### config.mk
export PLATFORM = asap7
export DESIGN_NAME = ram_fifo_ctrl
export DESIGN_NICKNAME = d
export VERILOG_FILES = /design/src/rtl/ram_fifo_ctrl.sv
export SDC_FILE = /design/constraint.sdc
export NUM_CORES = 1
export LEC_CHECK = 0
export ABC_AREA = 1
export BUFFER_PORTS_ARGS = -buffer_cell BUFx2_ASAP7_75t_R
export CAP_MARGIN = 0
export CORE_AREA = 1 1 8.3 8.5
export CORNER = TC
export CTS_BUF_LIST = BUFx8_ASAP7_75t_R
export CTS_CLUSTER_DIAMETER = 5
export DETAILED_ROUTE_END_ITERATION = 10
export DIE_AREA = 0 0 9.3 9.5
export GPL_TIMING_DRIVEN = 0
export PLACE_DENSITY = 0.8
export SYNTH_ARGS = -nofsm -noshare
export SYNTH_HDL_FRONTEND = slang
export SYNTH_SLANG_ARGS = --single-unit
### constraint.sdc
# times in ps, capacitances in fF
create_clock -name clk -period 327 [get_ports clk]
set_input_delay 32.7 -clock clk [delete_from_list [all_inputs] [get_ports clk]]
set_output_delay 32.7 -clock clk [all_outputs]
set_load 3 [all_outputs]
### src/rtl/ram_fifo_ctrl.sv
// FIFO controller driving a 64x8 dual-port RAM: port 1 writes pushes, port 2 reads pops.
// Popped data arrives on rd_data one cycle after the pop, qualified by rd_valid.
module ram_fifo_ctrl #(
    parameter int DATA_W   = 8,
    parameter int ADDR_W   = 6,
    parameter int AFULL_TH = 56
) (
    input  logic              clk,
    input  logic              rst_n,
    input  logic              wr_en,
    input  logic [DATA_W-1:0] wr_data,
    input  logic              rd_en,
    output logic [DATA_W-1:0] rd_data,
    output logic              rd_valid,
    output logic              full,
    output logic              empty,
    output logic              almost_full,
    output logic [ADDR_W:0]   count,
    output logic              overflow,
    output logic              underflow,
    input  logic              clr_flags,
    output logic [DATA_W-1:0] ram_data1,
    output logic [ADDR_W-1:0] ram_adr1,
    output logic              ram_we1,
    output logic [DATA_W-1:0] ram_data2,
    output logic [ADDR_W-1:0] ram_adr2,
    output logic              ram_we2,
    input  logic [DATA_W-1:0] ram_q2
);
    localparam int PTR_W = ADDR_W + 1;
    localparam logic [PTR_W-1:0] AFULL_LVL = PTR_W'(AFULL_TH);

    logic [PTR_W-1:0] wr_ptr_reg, rd_ptr_reg;
    logic [PTR_W-1:0] wr_ptr_next, rd_ptr_next;
    logic             rd_valid_reg, overflow_reg, underflow_reg;
    logic             overflow_next, underflow_next;
    logic             full_int, empty_int, push_ok, pop_ok;

    // Equal low bits with differing wrap bits means one full lap ahead.
    assign full_int  = (wr_ptr_reg[ADDR_W-1:0] == rd_ptr_reg[ADDR_W-1:0]) &&
                       (wr_ptr_reg[ADDR_W] != rd_ptr_reg[ADDR_W]);
    assign empty_int = (wr_ptr_reg == rd_ptr_reg);

    // Gated by rst_n so the RAM sees no write strobe while reset is held.
    assign push_ok = rst_n & wr_en & ~full_int;
    assign pop_ok  = rst_n & rd_en & ~empty_int;

    assign count       = wr_ptr_reg - rd_ptr_reg;
    assign full        = full_int;
    assign empty       = empty_int;
    assign almost_full = (count >= AFULL_LVL);
    assign overflow    = overflow_reg;
    assign underflow   = underflow_reg;
    assign rd_valid    = rd_valid_reg;
    assign rd_data     = ram_q2;

    assign ram_adr1  = wr_ptr_reg[ADDR_W-1:0];
    assign ram_data1 = wr_data;
    assign ram_we1   = push_ok;
    assign ram_adr2  = rd_ptr_reg[ADDR_W-1:0];
    assign ram_data2 = '0;
    assign ram_we2   = 1'b0;

    always_comb begin
        wr_ptr_next    = wr_ptr_reg + {{ADDR_W{1'b0}}, push_ok};
        rd_ptr_next    = rd_ptr_reg + {{ADDR_W{1'b0}}, pop_ok};
        // A new rejection wins over a simultaneous clear.
        overflow_next  = (wr_en & full_int)  | (overflow_reg  & ~clr_flags);
        underflow_next = (rd_en & empty_int) | (underflow_reg & ~clr_flags);
    end

    always_ff @(posedge clk or negedge rst_n) begin
        if (!rst_n) begin
            wr_ptr_reg    <= '0;
            rd_ptr_reg    <= '0;
            rd_valid_reg  <= 1'b0;
            overflow_reg  <= 1'b0;
            underflow_reg <= 1'b0;
        end else begin
            wr_ptr_reg    <= wr_ptr_next;
            rd_ptr_reg    <= rd_ptr_next;
            rd_valid_reg  <= pop_ok;
            overflow_reg  <= overflow_next;
            underflow_reg <= underflow_next;
        end
    end
endmodule
# Word-level counts from Yosys, hierarchy flattened
# Index checks and enable logic that the tools add are counted.
[word_totals] elab_cells=26 inputBits=21 out_inout_bits=51 ff_bits=17
[op_classes] n_lt_le_gt_ge=1 n_eq_ne=3 reduce_logical=1 n_bitwise=13 addsub=3
[op_table] cell="$add 7x1->7" count=2
[op_table] cell="$and 1x1->1" count=8
[op_table] cell="$eq 7x7->1" count=1
[op_table] cell="$ge 7x6->1 const B" count=1
[op_table] cell="$sub 7x7->7" count=1
[op_table] cell="$eq 6x6->1" count=1
[op_table] cell="$not 1->1" count=3
[op_table] cell="$or 1x1->1" count=2
[op_table] cell="$logic_and 1x1->1" count=1
[op_table] cell="$ne 1x1->1" count=1

# Depth between registers and ports, before layout
# Gate-level depths: netlist of the first run.
[logic_depth] word_depth=5 mapped_depth=9 ltp_nobuf=9

# Least setup slack after synthesis of the first run
# OpenSTA, ideal clock, no wires.
[synth_path] path_type="register to output" start="reg rd_ptr_reg[0]" end="out almost_full" stages_incl_launch_ff=10 path_slack_ps=4.1 n_path_buf=0 required_time_ps=294.3 arrival_ps=290.2 cell_sequence="DFFASRHQNx1 > INVx1 > NAND2x1 > INVx1 > FAx1 > AOI211x1 > AOI21x1 > XOR2x2 > NAND2x1 > OAI21x1"
[synth_between] elab_chain_cells=2
[synth_lines] item="from (decl)" line="33" source="logic [PTR_W-1:0] wr_ptr_reg, rd_ptr_reg;"
[synth_lines] item="from (signal assigned)" line="81" source="rd_ptr_reg <= rd_ptr_next;"
[synth_lines] item="$sub 7x7->7" line="48" source="assign count = wr_ptr_reg - rd_ptr_reg;"
[synth_lines] item="net count[4]" line="18" source="output logic [ADDR_W:0] count,"
[synth_lines] item="$ge 7x6->1" line="51" source="assign almost_full = (count >= AFULL_LVL);"
[synth_lines] item="to (decl)" line="17" source="output logic almost_full,"
# The timed path passes the listed nets, and every way through them passes these cells.

# Worst setup path in the final report of the first run
[layout_path] start="reg rd_ptr_reg[0]" end="out almost_full"
[layout_between] elab_chain_cells=2
[layout_lines] item="$sub 7x7->7" line="48"
[layout_lines] item="$ge 7x6->1" line="51"
# Every way passes these cells.

==> results.toml, run 1 <==
[route]
wl_um = 360
dr_wl_m4_um = 46
num_vias = 1435
drc_errors = 0
routedWlPerCell_um = 1.21
first_pass_iters = 3
drt-initial-drc-count = 14
drt-m2-wl_um = 136
m3_length_um = 153
vias_per_cell = 4.83
final_antenna_net_count = 0

[hold_path]
hold_path.class = "in -> reg"

[place]
place_congestion = 0.489
hpwl_um = 315
port_buffers = 46
place_area_um2 = 26.3
dp.cells = 282
place_ws_ps = -29.1

[sta]
final-hold-violation-count = 0
slew_headroom_pct = 74.7
worst_slew_pin_slew_ps = 81.0
setup_viol = 2
post-route-min-period_ps = 349
drv_slew = 0
fin_skew_ps = 1.50
fin_ws_ps = -22.2
timing.final.crit_share_pct = 107
rsz0062_at_grt = "true"
fmax_ghz = 2.86

[grt]
grt_max_degree = 20
grtUsageTotal_pct = 5.30
grt_pass1_vias = 1396
overflow = 0
grt_pass1_wl_um = 598

[setup_path]
arrival_ps = 316
end_kind = "output port"
worstPathRequired_ps = 294
path_class = "reg -> out"
crit_fanout = 2
start_kind = "register"

[finish]
multiInputGateArea_um2 = 9.96
layout_commonest_cell = "BUFx2"
antennaDiodeCount = 0
layout-drive-gt1-share_pct = 56.8
nFillCells = 286
final_cell_area_um2 = 28.1
syn_to_final_growth_pct = 37.9
final_util_pct = 53.2
final-seq-area_um2 = 6.44
fin_nets = 266
final_cells = 297
mostFrequentLayoutCells = "BUFx2, INVx1, XOR2x2"

[clock_tree]
cts.htree.levels = 1
cts_buffers = 3
ctsRootBufferMaster = "BUFx8"
cts.reportedPaths.clkPinSlew_ps = 14
clockBufferDepth = 2
clock_sinks = 17
cts_tree = "done"
clk_latency_ps = 44

[floorplanning]
die_w_um = 9.30
num_io_pins = 72
core_area_um2 = 52.8
dieArea_um2 = 88.4
rows = 27
initial_core_util_pct = 38.6
die_h_um = 9.50

[synthesis]
avgSynthCellArea_um2 = 0.129
ys_ff_latch = 17
synthTopCellsByArea = "DFFASRHQNx1, XOR2x2, BUFx2"
synth_area_leader_cell = "DFFASRHQNx1"
syn_inst = 158
synth_top_area_share_pct = 31.7
seq_area_frac_synth_pct = 31.7
netlist_area_um2 = 20.4
ys.warnings.count = 1
ys_types = 28

[power]
leakage_nw = 20.1
ir_worst_vdd_v = 0.00677
clkPwrFrac_pct = 6.9
p_sw_share_pct = 45.0
power_frac_seq_pct = 16.9
total_power_w = 0.000753
p_int_w = 0.000414
powerDensity_mw_per_mm2 = 26800
p_sw_w = 0.000338
pwr-share-comb_pct = 76.2

[job]
cap_violations = 0

[status]
status = "finished, violations left"
violations = "negative setup slack"
-- cell families after synthesis --
family	Yosys count	synth area share, %
flops	17	31.7
other cells	2	0.430
simple gates	35	18.2
xor+xnor	26	20.7
compound gates	14	8.09
buf+inv	62	19.3
fa+ha+maj	2	1.65
-- critical path, cell delays in order (launching register included) --
cell and delay (ps):
DFFASRHQNx1 65, INVx2 13, NAND2x1 15, INVx1 15
FAx1 29, AOI211x1 27, AOI21x1 24, AOI21x1 14
XOR2x2 38, OAI21x1 11, BUFx3 21
-- worst paths after layout --
| path | start | to | slack [ps] | cells past startpoint |
|---|---|---|---|---|
| min in group asynchronous | rst_n | rd_ptr_reg[0] | 13 | 2 |
| min reg2reg | wr_ptr_reg[6] | wr_ptr_reg[6] | 62 | 1 |
| max | rd_ptr_reg[0] | almost_full | -22 | 10 |
| max in group asynchronous | rst_n | wr_ptr_reg[4] | 294 | 2 |
| max reg2reg | wr_ptr_reg[1] | rd_ptr_reg[6] | 19 | 9 |
| min | wr_en | overflow | 12 | 2 |
-- power by group through the flow --
stage                     combinational (W)  clock [W]  sequential (W)
after floorplan                    0.000408          0        0.000135
after global placement             0.000514          0        0.000139
after detailed placement           0.000517          0        0.000139
after CTS                          0.000548  0.0000530        0.000130
after global routing               0.000601  0.0000541        0.000130
final                              0.000574  0.0000516        0.000127
-- Yosys cell counts --
cell type / count
INVx1: 23
AND2x2: 2
AOI211x1: 1
AND2x4: 1
OA21x2: 3
XOR2x2: 19
XNOR2x2: 4
OAI21x1: 5
NAND2x1: 10
AOI21x1: 2
NAND2x2: 1
AND3x1: 1
AO22x1: 2
AO21x1: 1
BUFx2: 37
NAND3x1: 2
BUFx6f: 1
XNOR2x1: 1
TIEHIx1: 1
NOR2x1: 14
TIELOx1: 1
FAx1: 1
NOR2x2: 3
INVx3: 1
NOR3x2: 1
XOR2x1: 2
MAJx2: 1
DFFASRHQNx1: 17
-- final cells by class --
class	count	area share (%)
Tap cell	54	5.61
Clock inverter	1	0.156
Multi-Input combinational cell	77	35.5
Clock buffer	3	1.87
Tie cell	26	4.05
Buffer	38	10.1
Sequential cell	17	23.0
Inverter	24	4.05
Timing Repair Buffer	57	15.7
-- metal layers --
| metal | vias to the layer above | global-route usage, % | share of wire [%] |
|---|---|---|---|
| M6 | 0 | 0 | 0 |
| M1 | 568 | - | - |
| M3 | 112 | 9.46 | 43 |
| M4 | 37 | 2.66 | 13 |
| M5 | 0 | 2.06 | 6.4 |
| M7 | - | 0 | 0 |
| M2 | 718 | 11.8 | 38 |
-- stage by stage --
stage                     hold slack [ps]  TNS [ps]
final                                11.8     -40.9
after global routing                 11.5     -78.8
after CTS                            11.5     -54.2
after detailed placement             46.9     -56.0
after global placement               46.0     -50.5
after floorplan                      11.5         0
-- timing repair --
action / 4_1_cts / 5_1_grt
hold endpoints to repair: 17 / 0
setup buffers: 5 / 5
endpoints found under the setup margin: 5 / 4
gates resized for setup: 3 / 6
gates cloned: 0 / 0
hold buffers: 1 / 0
pin swaps: 2 / 0
(Power assumes the default switching activity.)
==> run 2: changes to the inputs <==
Settings changed: ABC_AREA 1 to 0, CORE_AREA 1 1 8.3 8.5 to 1 1 8.2 8.4, DIE_AREA 0 0 9.3 9.5 to 0 0 9.2 9.4.
==> run 2 against run 1 <==
Net effect: the flow still finishes with violations (negative setup slack); power grew 11%; first-iteration DRC count grew 79%; sequential power shrank 6%; critical path depth shrank 1; critical endpoint unchanged; largest power group unchanged; highest routed layer unchanged.
==> results.toml, run 2 <==
[status]
status = "finished, violations left"
violations = "negative setup slack"

[finish]
layout-drive-gt1-share_pct = 60.2
antennaDiodeCount = 0
fin_nets = 267
mostFrequentLayoutCells = "BUFx2, BUFx3, DFFASRHQNx1, TIEHIx1, INVx1"
layout_commonest_cell = "BUFx2"
syn_to_final_growth_pct = 44.5

[synthesis]
synth_top_area_share_pct = 32.7
synth_area_leader_cell = "DFFASRHQNx1"
ys.warnings.count = 1
synthTopCellsByArea = "DFFASRHQNx1, BUFx2, XNOR2x2"
ys_types = 28
syn_inst = 153
ys_ff_latch = 17
synth_common_cells = "BUFx2, INVx1, DFFASRHQNx1, XNOR2x2, AND2x2"
avgSynthCellArea_um2 = 0.129
netlist_area_um2 = 19.7
synth.most_common_cell = "BUFx2"
ys.flop_type = "DFFASRHQNx1"
seq_area_frac_synth_pct = 32.7
synth-async-reset-ratio_pct = 100

[place]
hpwl_um = 328
place_ws_ps = -39.1
port_buffers = 46
place_congestion = 0.491

[sta]
setup_viol = 10
fin_tns_setup_ps = -119
post-route-min-period_ps = 381
final-hold-violation-count = 0
worst_slew_pin_slew_ps = 85.5
slew_headroom_pct = 73.3
holdWs_ps = 9.81
rsz0062_at_grt = "true"
fin_ws_ps = -53.8
drv_slew = 0
fin_skew_ps = 1.86
timing.final.crit_share_pct = 116
fmax_ghz = 2.63

[grt]
grt_pass1_vias = 1559
grt_max_degree = 20
overflow = 0
grtUsageTotal_pct = 5.99
grt_pass1_wl_um = 664

[hold_path]
hold_path.class = "in -> reg"
min_to = "overflow"
hold_start = "wr_en"
min_path_cells = 2

[clock_tree]
ctsRootBufferMaster = "BUFx8"
cts.reportedPaths.clkPinSlew_ps = 14
clock_sinks = 17
cts.htree.levels = 1
clk_latency_ps = 44
clockBufferDepth = 2
cts_buffers = 3
cts_tree = "done"

[route]
wl_um = 431
vias_per_cell = 5.20
routedWlPerCell_um = 1.45
drt-initial-drc-count = 25
first_pass_iters = 3
drc_errors = 0
final_antenna_net_count = 0
num_vias = 1549

[power]
leakage_nw = 21.7
powerDensity_mw_per_mm2 = 29200
ir_worst_vdd_v = 0.00614

[setup_path]
start_kind = "register"
worstPathRequired_ps = 294
reg2reg_setup_slack_ps = -5
arrival_ps = 348
end_kind = "output port"
path_class = "reg -> out"
reg2reg_to = "wr_ptr_reg[5]"
crit_fanout = 3
reg2reg_depth = 10
reg2reg_from = "wr_ptr_reg[0]"

[job]
cap_violations = 0

[floorplanning]
dieArea_um2 = 86.5
die_h_um = 9.40
rows = 27
core_area_um2 = 52.0
num_io_pins = 72
initial_core_util_pct = 37.9
die_w_um = 9.20
run 2: metrics by stage:
stage          utilization (%)  power, W  instances  area, µm²
3_5_place_dp              49.4  0.000652        277       25.7
3_3_place_gp              49.4  0.000647        277       25.7
2_1_floorplan                -  0.000531        177       20.8
4_1_cts                   53.1  0.000760        293       27.6
6_report                  54.8  0.000832        298       28.5
5_1_grt                   54.8  0.000858        298       28.5
run 2: routing by layer:
metal / vias to the layer above / global-route usage [%] / routed length, µm
M3: 140 / 12.0 / 202
M2: 771 / 11.3 / 141
M7: - / 0 / 0
M4: 43 / 1.68 / 45
M5: 0 / 4.53 / 42
M1: 595 / - / -
M6: 0 / 0 / 0
run 2: area by class of cell:
| type | count | area, µm² |
|---|---|---|
| Clock inverter | 1 | 0.0583 |
| Timing Repair Buffer | 65 | 5.60 |
| Multi-Input combinational cell | 72 | 9.13 |
| Sequential cell | 17 | 6.44 |
| Tap cell | 54 | 1.57 |
| Buffer | 42 | 3.16 |
| Clock buffer | 3 | 0.525 |
| Fill cell | 266 | 23.5 |
| Inverter | 18 | 0.831 |
| Tie cell | 26 | 1.14 |
run 2: critical path, cell delays in order, from the launching register on:
cell,delay (ps)
DFFASRHQNx1,67
INVx2,16
AND2x4,21
FAx1,20
MAJx2,38
OA211x2,32
AO221x1,32
XNOR2x2,31
AO31x2,26
BUFx6f,18
run 2: where the power goes:
part | internal [W] | switching (W) | total, W
Clock | 0.0000319 | 0.0000209 | 0.0000528
Sequential | 0.0000984 | 0.0000204 | 0.000119
Combinational | 0.000365 | 0.000295 | 0.000660
Total | 0.000495 | 0.000337 | 0.000832
run 2: cells by family (layout without fill, tap and decap cells):
| kind of cell | Yosys count | count (layout) | share of synthesized area [%] |
|---|---|---|---|
| and+or+nand+nor | 28 | 28 | 13.0 |
| xor gates and xnor gates | 22 | 22 | 18.4 |
| DFF | 17 | 17 | 32.7 |
| buffers and inverters | 62 | 129 | 20.9 |
| adders and majority gates | 3 | 3 | 2.37 |
| other | 2 | 26 | 0.444 |
| AOI/OAI and AO/OA | 19 | 19 | 12.1 |
run 2: worst max-delay path by stage:
stage / from / end / cells past startpoint
after floorplan: rd_ptr_reg[0] / almost_full / 8
after global placement: rd_ptr_reg[0] / almost_full / 9
after detailed placement: rd_ptr_reg[0] / almost_full / 9
after CTS: rd_ptr_reg[0] / almost_full / 9
after global routing: rd_ptr_reg[0] / almost_full / 9
final: rd_ptr_reg[0] / almost_full / 9
run 2: what timing repair did:
item | CTS | global route
hold endpoints to repair | 13 | 0
cloned | 0 | 0
hold buffers | 1 | 0
endpoints found under the setup margin | 7 | 13
pin swaps | 5 | 9
resized for setup | 8 | 11
setup buffers | 11 | 7
==> run 3: changes to the inputs <==
Settings changed: GPL_TIMING_DRIVEN 0 to default.
==> run 3 against run 2 <==
Net effect: the flow still finishes with violations (negative setup slack); register-to-register slack better by 14 ps; hold slack improved by 0.16 ps; core utilization is 6.3 points lower; critical path type unchanged.
==> results.toml, run 3 (same netlist as run 2, synthesis figures left out) <==
[status]
status = "finished, violations left"
violations = "negative setup slack"

[finish]
mostFrequentLayoutCells = "BUFx3, BUFx2, INVx1, DFFASRHQNx1, TIEHIx1"
antennaDiodeCount = 0
syn_to_final_growth_pct = 28.0
fin_nets = 225
layout-drive-gt1-share_pct = 50.5
layout_commonest_cell = "BUFx3"
final_util_pct = 48.5

[grt]
grtUsageTotal_pct = 5.28
top_usage_layer = "M2"
grt_pass1_vias = 1318
use_m4_pct = 1.54
grt_pass1_wl_um = 587
grt_max_degree = 17
grt_use_m3_pct = 9.82
use_m2_pct = 11.1
overflow = 0

[sta]
slew_headroom_pct = 83.9
post-route-min-period_ps = 371
setup_viol = 3
fin_ws_ps = -43.8
fmax_ghz = 2.70
rsz0062_at_grt = "true"
timing.final.crit_share_pct = 113
worst_slew_pin_slew_ps = 51.4
final-hold-violation-count = 0
fin_skew_ps = 1.68
drv_slew = 0

[clock_tree]
clockBufferDepth = 2
cts_tree = "done"
clk_latency_ps = 44
ctsRootBufferMaster = "BUFx8"
cts.htree.levels = 1
cts_buffers = 3
clock_sinks = 17
cts.reportedPaths.clkPinSlew_ps = 14

[route]
routedWlPerCell_um = 1.41
num_vias = 1326
m3_length_um = 166
vias_per_cell = 5.18
first_pass_iters = 3
drt-initial-drc-count = 39
drt-m2-wl_um = 129
drc_errors = 0
wl_um = 360
final_antenna_net_count = 0
dr_wl_m4_um = 30

[power]
powerDensity_mw_per_mm2 = 30900
total_power_w = 0.000778
leakage_nw = 17.9
ir_worst_vdd_v = 0.00666

[floorplanning]
dieArea_um2 = 86.5
die_h_um = 9.40
rows = 27
num_io_pins = 72
die_w_um = 9.20
initial_core_util_pct = 37.9
core_area_um2 = 52.0

[setup_path]
reg2reg_setup_slack_ps = 9
end_kind = "output port"
reg2reg_depth = 8
start_kind = "register"
reg2reg_from = "wr_ptr_reg[0]"
critPathLaunch = "rd_ptr_reg[0]"
crit_fanout = 3
path_class = "reg -> out"
arrival_ps = 338
reg2reg_to = "rd_ptr_reg[6]"
worstPathRequired_ps = 294

[hold_path]
min_path_cells = 2
hold_start = "rd_en"
hold_path.class = "in -> reg"
min_to = "underflow"

[place]
place_congestion = 0.496
port_buffers = 30
hpwl_um = 297

[job]
cap_violations = 0
-- run 3: cell types whose count changed in the layout (fill, tap and decap cells not counted), sizes merged --
cell / before / now
BUF: 110 / 68
-- run 3: routing by layer --
| metal | vias to the layer above | part of all wire (%) |
|---|---|---|
| M7 | - | 0 |
| M6 | 0 | 0 |
| M5 | 8 | 9.2 |
| M4 | 52 | 8.3 |
| M3 | 75 | 46 |
| M2 | 684 | 36 |
| M1 | 507 | - |
-- run 3: where the power goes --
group | internal, W | switching, W
combinational | 0.000331 | 0.000270
clock | 0.0000317 | 0.0000198
sequential | 0.0000985 | 0.0000267
total | 0.000462 | 0.000316
-- run 3: area by class of cell --
class                           count  area (µm²)
Sequential cell                    17        6.44
Timing Repair Buffer               65        5.51
Clock buffer                        3       0.525
Inverter                           18       0.816
Tap cell                           54        1.57
Multi-Input combinational cell     72        9.16
Fill cell                         269        26.8
Tie cell                           26        1.14
Clock inverter                      1      0.0437
-- run 3: worst max-delay path, cell delays in order, from the launching register on --
cell         delay, ps
DFFASRHQNx1         65
INVx2               15
AND2x4              21
FAx1                19
MAJx2               36
OA211x2             32
AO221x1             32
XNOR2x2             31
AO31x2              25
BUFx6f              17
-- run 3: worst max path at each step --
stage,end,cells after the start
finish,almost_full,9
global route,almost_full,9
CTS,almost_full,9
detailed placement,almost_full,9
global placement,almost_full,9
floorplan,almost_full,8
-- run 3: timing repair --
action,in CTS,in global routing
endpoints found under the setup margin,4,6
hold buffers,2,0
pin swaps,2,6
gates resized for setup,8,3
hold endpoints to repair,1,0
gates cloned,0,0
setup buffers,10,7
-- run 3: through the flow --
step | setup slack, ps | hold slack (ps) | area, µm² | setup TNS, ps | std cells
4_1_cts | -43.7 | 9.67 | 24.8 | -78.9 | 252
2_1_floorplan | -18.5 | 11.5 | 20.8 | -18.5 | 177
5_1_grt | -52.6 | 9.79 | 25.2 | -103 | 256
3_3_place_gp | 3.31 | 27.9 | 22.8 | 0 | 236
6_report | -43.8 | 9.97 | 25.2 | -79.1 | 256
3_5_place_dp | -0.722 | 27.8 | 22.8 | -0.722 | 236
